`src/rtl/i2c_txn_sequencer.sv`:
```
// Turns one register-access request into the full I2C command stream for i2c_master:
// START, address/register/data writes or reads, optional RESTART, STOP; aborts on NACK.
module i2c_txn_sequencer #(
  parameter int unsigned MAX_BYTES = 4
) (
  input  logic                                           clk,
  input  logic                                           rst_n,
  input  logic                                           req_valid,
  output logic                                           req_ready,
  input  logic                                           req_rw,
  input  logic [6:0]                                     req_dev,
  input  logic [7:0]                                     req_reg,
  input  logic [((MAX_BYTES > 1) ? $clog2(MAX_BYTES) : 1)-1:0] req_len,
  input  logic [8*MAX_BYTES-1:0]                         wr_data,
  output logic                                           rsp_valid,
  output logic                                           rsp_err,
  output logic [1:0]                                     rsp_err_stage,
  output logic [8*MAX_BYTES-1:0]                         rsp_data,
  output logic                                           busy,
  output logic [2:0]                                     m_cmd,
  output logic [7:0]                                     m_din,
  output logic                                           m_wr,
  input  logic                                           m_ready,
  input  logic                                           m_done,
  input  logic                                           m_ack,
  input  logic [7:0]                                     m_dout
);

  localparam int unsigned CntW  = (MAX_BYTES > 1) ? $clog2(MAX_BYTES) : 1;
  localparam int unsigned DataW = 8 * MAX_BYTES;

  localparam logic [2:0] CmdStart   = 3'b000;
  localparam logic [2:0] CmdWr      = 3'b001;
  localparam logic [2:0] CmdRd      = 3'b010;
  localparam logic [2:0] CmdStop    = 3'b011;
  localparam logic [2:0] CmdRestart = 3'b100;

  localparam logic [1:0] StageDevW = 2'd0;
  localparam logic [1:0] StageReg  = 2'd1;
  localparam logic [1:0] StageData = 2'd2;
  localparam logic [1:0] StageDevR = 2'd3;

  typedef enum logic [2:0] {
    StIdle,
    StCmd,
    StGuard,
    StWait,
    StEval,
    StResp
  } state_e;

  typedef enum logic [2:0] {
    StepStart,
    StepDevW,
    StepReg,
    StepData,
    StepRestart,
    StepDevR,
    StepRd,
    StepStop
  } step_e;

  state_e            state_q, state_d;
  step_e             step_q, step_d;
  logic [CntW-1:0]   cnt_q, cnt_d;
  logic [CntW-1:0]   len_q, len_d;
  logic              rw_q, rw_d;
  logic [6:0]        dev_q, dev_d;
  logic [7:0]        reg_addr_q, reg_addr_d;
  logic [DataW-1:0]  wdata_q, wdata_d;
  logic              ack_q, ack_d;
  logic [2:0]        m_cmd_q, m_cmd_d;
  logic [7:0]        m_din_q, m_din_d;
  logic              m_wr_q, m_wr_d;
  logic              rsp_valid_q, rsp_valid_d;
  logic              rsp_err_q, rsp_err_d;
  logic [1:0]        rsp_err_stage_q, rsp_err_stage_d;
  logic [DataW-1:0]  rsp_data_q, rsp_data_d;
  logic              busy_q, busy_d;

  logic [2:0]        step_cmd;
  logic [7:0]        step_din;
  logic              last_byte;

  assign last_byte = (cnt_q == len_q);

  // Command and data byte presented to the master for the current step.
  always_comb begin
    step_cmd = CmdStart;
    step_din = 8'h00;
    unique case (step_q)
      StepStart:   step_cmd = CmdStart;
      StepDevW: begin
        step_cmd = CmdWr;
        step_din = {dev_q, 1'b0};
      end
      StepReg: begin
        step_cmd = CmdWr;
        step_din = reg_addr_q;
      end
      StepData: begin
        step_cmd = CmdWr;
        step_din = wdata_q[{cnt_q, 3'b000} +: 8];
      end
      StepRestart: step_cmd = CmdRestart;
      StepDevR: begin
        step_cmd = CmdWr;
        step_din = {dev_q, 1'b1};
      end
      StepRd: begin
        step_cmd = CmdRd;
        step_din = {7'd0, last_byte};
      end
      StepStop:    step_cmd = CmdStop;
      default:     step_cmd = CmdStart;
    endcase
  end

  always_comb begin
    state_d         = state_q;
    step_d          = step_q;
    cnt_d           = cnt_q;
    len_d           = len_q;
    rw_d            = rw_q;
    dev_d           = dev_q;
    reg_addr_d      = reg_addr_q;
    wdata_d         = wdata_q;
    ack_d           = ack_q;
    m_cmd_d         = m_cmd_q;
    m_din_d         = m_din_q;
    m_wr_d          = 1'b0;
    rsp_valid_d     = 1'b0;
    rsp_err_d       = rsp_err_q;
    rsp_err_stage_d = rsp_err_stage_q;
    rsp_data_d      = rsp_data_q;
    busy_d          = busy_q;

    unique case (state_q)
      StIdle: begin
        if (req_valid) begin
          rw_d            = req_rw;
          dev_d           = req_dev;
          reg_addr_d      = req_reg;
          len_d           = req_len;
          wdata_d         = wr_data;
          rsp_data_d      = '0;
          rsp_err_d       = 1'b0;
          rsp_err_stage_d = 2'd0;
          step_d          = StepStart;
          cnt_d           = '0;
          busy_d          = 1'b1;
          state_d         = StCmd;
        end
      end
      StCmd: begin
        if (m_ready) begin
          m_wr_d  = 1'b1;
          m_cmd_d = step_cmd;
          m_din_d = step_din;
          ack_d   = 1'b0;
          state_d = StGuard;
        end
      end
      // Master ready is still high in the strobe cycle; skip it.
      StGuard: state_d = StWait;
      StWait: begin
        if (m_done) begin
          ack_d = m_ack;
          if (step_q == StepRd) begin
            rsp_data_d[{cnt_q, 3'b000} +: 8] = m_dout;
          end
        end
        if (m_ready) begin
          state_d = StEval;
        end
      end
      StEval: begin
        state_d = StCmd;
        unique case (step_q)
          StepStart: step_d = StepDevW;
          StepDevW: begin
            if (ack_q) begin
              step_d          = StepStop;
              rsp_err_d       = 1'b1;
              rsp_err_stage_d = StageDevW;
              rsp_data_d      = '0;
            end else begin
              step_d = StepReg;
            end
          end
          StepReg: begin
            cnt_d = '0;
            if (ack_q) begin
              step_d          = StepStop;
              rsp_err_d       = 1'b1;
              rsp_err_stage_d = StageReg;
              rsp_data_d      = '0;
            end else begin
              step_d = rw_q ? StepRestart : StepData;
            end
          end
          StepData: begin
            if (ack_q) begin
              step_d          = StepStop;
              rsp_err_d       = 1'b1;
              rsp_err_stage_d = StageData;
              rsp_data_d      = '0;
            end else if (last_byte) begin
              step_d = StepStop;
            end else begin
              cnt_d = cnt_q + CntW'(1);
            end
          end
          StepRestart: step_d = StepDevR;
          StepDevR: begin
            cnt_d = '0;
            if (ack_q) begin
              step_d          = StepStop;
              rsp_err_d       = 1'b1;
              rsp_err_stage_d = StageDevR;
              rsp_data_d      = '0;
            end else begin
              step_d = StepRd;
            end
          end
          // Ack after a read byte is our own ACK/NACK, not the slave's.
          StepRd: begin
            if (last_byte) begin
              step_d = StepStop;
            end else begin
              cnt_d = cnt_q + CntW'(1);
            end
          end
          StepStop: begin
            rsp_valid_d = 1'b1;
            state_d     = StResp;
          end
          default: step_d = StepStop;
        endcase
      end
      StResp: begin
        busy_d  = 1'b0;
        state_d = StIdle;
      end
      default: state_d = StIdle;
    endcase
  end

  always_ff @(posedge clk or negedge rst_n) begin
    if (!rst_n) begin
      state_q         <= StIdle;
      step_q          <= StepStart;
      cnt_q           <= '0;
      len_q           <= '0;
      rw_q            <= 1'b0;
      dev_q           <= 7'd0;
      reg_addr_q      <= 8'd0;
      wdata_q         <= '0;
      ack_q           <= 1'b0;
      m_cmd_q         <= CmdStart;
      m_din_q         <= 8'd0;
      m_wr_q          <= 1'b0;
      rsp_valid_q     <= 1'b0;
      rsp_err_q       <= 1'b0;
      rsp_err_stage_q <= 2'd0;
      rsp_data_q      <= '0;
      busy_q          <= 1'b0;
    end else begin
      state_q         <= state_d;
      step_q          <= step_d;
      cnt_q           <= cnt_d;
      len_q           <= len_d;
      rw_q            <= rw_d;
      dev_q           <= dev_d;
      reg_addr_q      <= reg_addr_d;
      wdata_q         <= wdata_d;
      ack_q           <= ack_d;
      m_cmd_q         <= m_cmd_d;
      m_din_q         <= m_din_d;
      m_wr_q          <= m_wr_d;
      rsp_valid_q     <= rsp_valid_d;
      rsp_err_q       <= rsp_err_d;
      rsp_err_stage_q <= rsp_err_stage_d;
      rsp_data_q      <= rsp_data_d;
      busy_q          <= busy_d;
    end
  end

  assign req_ready     = (state_q == StIdle);
  assign m_cmd         = m_cmd_q;
  assign m_din         = m_din_q;
  assign m_wr          = m_wr_q;
  assign rsp_valid     = rsp_valid_q;
  assign rsp_err       = rsp_err_q;
  assign rsp_err_stage = rsp_err_stage_q;
  assign rsp_data      = rsp_data_q;
  assign busy          = busy_q;

endmodule

```
`config.mk`:
```
export PLATFORM = asap7
export DESIGN_NAME = i2c_txn_sequencer
export DESIGN_NICKNAME = d
export VERILOG_FILES = /design/src/rtl/i2c_txn_sequencer.sv
export SDC_FILE = /design/constraint.sdc
export NUM_CORES = 1
export LEC_CHECK = 0
export ABC_CLOCK_PERIOD_IN_PS = 420
export BUFFER_PORTS_ARGS = -buffer_cell BUFx2_ASAP7_75t_R
export CORE_MARGIN = 1
export CORE_UTILIZATION = 31
export CORNER = WC
export DETAILED_ROUTE_END_ITERATION = 8
export PLACE_DENSITY_LB_ADDON = 0.1
export SETUP_SLACK_MARGIN = 5.0
export SKIP_LAST_GASP = 1
export SLEW_MARGIN = 15
export SYNTH_ARGS = -nofsm -noshare
export SYNTH_HDL_FRONTEND = slang
export SYNTH_SLANG_ARGS = --single-unit
```
`constraint.sdc`:
```
# times in ps, capacitances in fF
create_clock -name clk -period 420 [get_ports clk]
set_input_delay 84 -clock clk [delete_from_list [all_inputs] [get_ports clk]]
set_output_delay 84 -clock clk [all_outputs]
set_load 3 [all_outputs]
```
**Yosys cells after proc, flatten, opt, wreduce, memory -nomap -nowiden**

Cells that the tools add are included.

- Logic and storage cells: 115
- Input bits: 64
- Register bits: 108
- Output and inout port bits: 50

- Shift operators: 3
- Reductions and logical operators: 18
- Mux-type cells: 47
- $add $sub $neg: 2
- Equal/unequal tests: 28

Operator list:

| cell | number |
|---|---|
| $mux 32 | 5 |
| $pmux 32 s3 | 1 |
| $pmux 8 s5 | 1 |
| $bwmux 32 | 1 |
| $shift 8x7->32 const A | 1 |
| $shiftx 32x6->8 | 1 |
| $shiftx 8x7->32 | 1 |
| $mux 3 | 10 |
| $pmux 3 s5 | 2 |
| $pmux 3 s7 | 1 |
| $eq 3x3->1 const B | 6 |
| $ne 3x3->1 const B | 5 |
| $mux 2 | 7 |
| $ne 2x2->1 const B | 7 |
| $eq 3x2->1 const B | 4 |
| $mux 1 | 11 |
| $reduce_and 3->1 | 3 |
| $ne 8x2->1 const B | 1 |
| $pmux 2 s2 | 2 |
| $pmux 2 s4 | 1 |
| $reduce_and 4->1 | 2 |
| $neg 5->7 | 1 |
| $reduce_and 7->1 | 1 |
| $eq 3x1->1 const B | 2 |
| other kinds (14) | 21 |

**Logic depth before layout (Yosys ltp)**

- Depth after elaboration: 6
- Gate-level depth with buffers: 8

**Worst setup path before layout**

No wires, ideal clock.

- Path kind: flip-flop to flip-flop
- Start point: register state_q[2]
- End point: register rsp_data_q[0] (netlist: rsp_data[0])
- Setup slack: -20.2 ps
- Path buffers: 0
- Cell stages (with the launch flop): 7
- Clock period less this slack: 440.2 ps
- Library setup time: 34.4 ps
- Arrival: 405.8 ps
- Required time: 385.6 ps
- Path through: DFFASRHQNx1 > INVx1 > OR3x1 > OR4x1 > NAND2x1 > AND5x2 > AO22x2

- Cells in the longest elaborated chain, start to end: 3

Ends and longest elaborated chain:

| item | RTL line | RTL |
|---|---|---|
| start, declared | 63 | `state_e state_q, state_d;` |
| start signal, assigned | 251 | `state_q <= StIdle;` |
| start signal, assigned | 269 | `state_q <= state_d;` |
| $eq 3x2->1 (tied with other cells) | 138 | `unique case (state_q)` |
| $ne 2x2->1 (no line) or $reduce_bool 3->1 (tied branches) | -- |  |
| $reduce_and 6->1 (no line) | -- |  |
| end signal, assigned | 284 | `rsp_data_q <= rsp_data_d;` |
| end, declared | 78 | `logic [DataW-1:0] rsp_data_q, rsp_data_d;` |

Several ways; a longest one is shown, not always the timed one.
A chain may end at the register's enable or synchronous reset.

**Worst setup path in the final report**

- Start point: register state_q[0]
- End point: register rsp_data_q[12] (netlist: rsp_data[12])

Same word-level chain as after synthesis.

==> impl_metrics.yaml <==
clock_network:
  cts.sinks: 108
  clk_latency_ps: 103
  root_buffer: "BUFx4"
  clkSlewWorstSetupHoldPaths_ps: 52
  cts_buffer_depth: 2
  cts_tree: "built"
  cts-buffers-inserted: 9
  cts_max_level: 3
cells_and_area:
  nFillCells: 1297
  seq_area_um2: 40.94
  insertedDiodeCount: 0
  multi_input_area_um2: 31.01
  layout-drive-gt1-share_pct: 39.51
  final_net_count: 879
  area_delta_synth_final_pct: 32.36
  final_cells: 936
  final_area_um2: 102.8
pwr:
  internal_power_mw: 0.6485
  p_switching_mw: 0.4170
  p_leak_nw: 1056
  p_total_mw: 1.067
  vdd.ir_drop.worst_mv: 3.470
  power.density_nw_per_um2: 10380
  power_frac_seq_pct: 37.4
  switching_share_pct: 39.10
  pwr-share-clk_pct: 13.2
  comb_power_share_pct: 49.5
sta:
  rsz0062_at_grt: "true"
  slew_violations: 0
  max-slew-margin-rel_pct: 41.12
  setup_viol: 38
  fin_hold_ws_ps: 3.866
  skew_ps: 9.275
  fin_tns_setup_ps: -1092
  layout_setup_ws_ps: -38.62
  fin_crit_sh_pct: 109.2
  finalHoldViolCount: 0
  tightest_slew_ps: 188.4
  max_freq_ghz: 2.180
  finalCriticalPeriod_ps: 458.6
floorplan:
  row_count: 58
  die_w_um: 17.83
  die_y_um: 17.83
  start_util_pct: 31.45
  ios: 114
  core_um2: 246.9
  die_area_um2: 317.8
setup_path:
  crit_fanout: 8
  crit_path_end_kind: "register"
  path_class: "reg -> reg"
  cp-start-kind: "register"
  critPathArrivalTime_ps: 534
  critPathRequiredTime_ps: 495
place:
  dpl.cell_count: 862
  dpl_cell_area_um2: 94.95
  port_buffers: 113
  routabilityCongestion: 0.5480
  place_hpwl_mm: 1.350
global_route:
  grt_pass1_vias: 5343
  track_usage_pct: 6.966
  grt_overflow_total: 0
  grt_max_degree: 47
  grt_pass1_wl_mm: 2.855
run_status:
  outcome: "finished, violations left"
  violations: "setup timing"
yosys:
  postSynthCellCount: 519
  yosys.cell_count.top_type: "DFFASRHQNx1"
  synth_area_um2: 77.67
  synth.top_cell.area_share_pct: 52.71
  synth_common_cells: "108 x DFFASRHQNx1, 81 x INVx1, 64 x AO21x1"
  ys_types: 29
  synth_top_area_cell: "DFFASRHQNx1"
  ys_seq_area_share_pct: 52.71
  synth_top_flop_cell: "DFFASRHQNx1"
  synthTopCellsByArea: "DFFASRHQNx1 53%, AO21x1 7.2%, NOR2x1 6.4%"
  synth-seq-cells: 108
  async_flop_share_pct: 100.0
  avgSynthCellArea_um2: 0.1496
  ys_warn_count: 1
routing:
  drcViolationCount: 0
  wl_m2_um: 807
  via_per_inst: 6.239
  drt-initial-drc-count: 113
  wl_per_cell_um: 1.995
  wl_m3_um: 884
  final_antenna_net_count: 0
  drt_wl_total_mm: 1.867
  first_pass_iters: 4
  vias: 5840
  wl_m4_um: 127
worst_hold_path:
  worstHoldPathType: "in -> async"
run:
  max-cap-violations: 0
worst max-delay path, cell delays in order, from the launching register on:
cell         delay, ps
DFFASRHQNx1        110
BUFx3               41
OR3x1               50
OR4x1               66
NAND2x1             38
AND4x2              82
AO22x2              43
cells by family after synthesis:
| group | count (synthesis) | share of synthesized area (%) |
|---|---|---|
| xor gates and xnor gates | 2 | 0.4130 |
| buffers and inverters | 112 | 7.603 |
| AOI/OAI and AO/OA | 164 | 23.58 |
| other | 1 | 0.05632 |
| DFF | 108 | 52.71 |
| and+or+nand+nor | 132 | 15.64 |
worst paths after layout:
check | start | end | slack, ps | cells after the start
min | rst_n | wdata_q[15] | 4 | 2
min in group clk | req_reg[0] | reg_addr_q[0] | 8 | 2
max reg2reg | state_q[0] | rsp_data[12] | -39 | 6
max | state_q[0] | rsp_data[12] | -39 | 6
min reg2reg | m_cmd[1] | m_cmd[1] | 82 | 1
max in group asynchronous | rst_n | wdata_q[12] | 252 | 3
registers in the layout, summed over array words and instances (netlist names), 3 cells and up:
| register | flops |
|---|---|
| reg_addr_q | 8 |
| m_din | 8 |
| m_cmd | 3 |
| rsp_data | 32 |
| state_q | 3 |
| dev_q | 7 |
| wdata_q | 32 |
| step_q | 3 |
power groups by stage:
stage	Sequential (mW)	Combinational, mW	Clock (mW)
detailed placement	0.407	0.495	0
global placement	0.407	0.493	0
CTS	0.399	0.515	0.143
finish	0.398	0.528	0.141
floorplan	0.397	0.395	0
global route	0.404	0.559	0.149
per-stage QoR:
stage	utilization (%)	worst slack [ps]
after global routing	41.63	-49.54
after CTS	40.54	-36.19
after detailed placement	38.45	-19.69
after global placement	38.45	-14.12
after floorplan	-	-4.899
final	41.63	-38.62
routing by layer:
layer  up-vias  share of wire (%)  global-route usage [%]
M1        2216                  -                       -
M2        3291                 43                   16.59
M3         269                 47                   13.62
M4          64                6.8                   2.236
M5           0                2.6                   1.806
M6           0                  0                       0
M7           -                  0                       0
repair_timing:
action,CTS,global route
setup buffers,5,0
gates resized for setup,16,14
setup endpoints to repair,93,65
hold buffers,27,22
cloned,0,4
endpoints found under the hold margin,39,22
pin swaps,3,3
layout make-up:
| class | count | share of cell area [%] |
|---|---|---|
| tie | 108 | 4.595 |
| sequential | 108 | 39.82 |
| clock buffer | 10 | 1.092 |
| tap | 116 | 3.290 |
| clock inverter | 6 | 1.248 |
| timing repair buffer | 209 | 16.28 |
| inverter | 81 | 3.503 |
| multi-input combinational | 298 | 30.17 |
cells in the final DEF (no fill, tap or decap), types with 16 or more instances in the layout:
cell type and count:
DFFASRHQNx1 108, NAND2x1 26, AO22x2 32, OA21x2 23, BUFx2 187, AO21x1 64
NOR2x1 57, TIEHIx1 108, INVx1 77, OR3x1 16, OA211x2 17
Note: power is estimated with default switching activity, not from simulation.
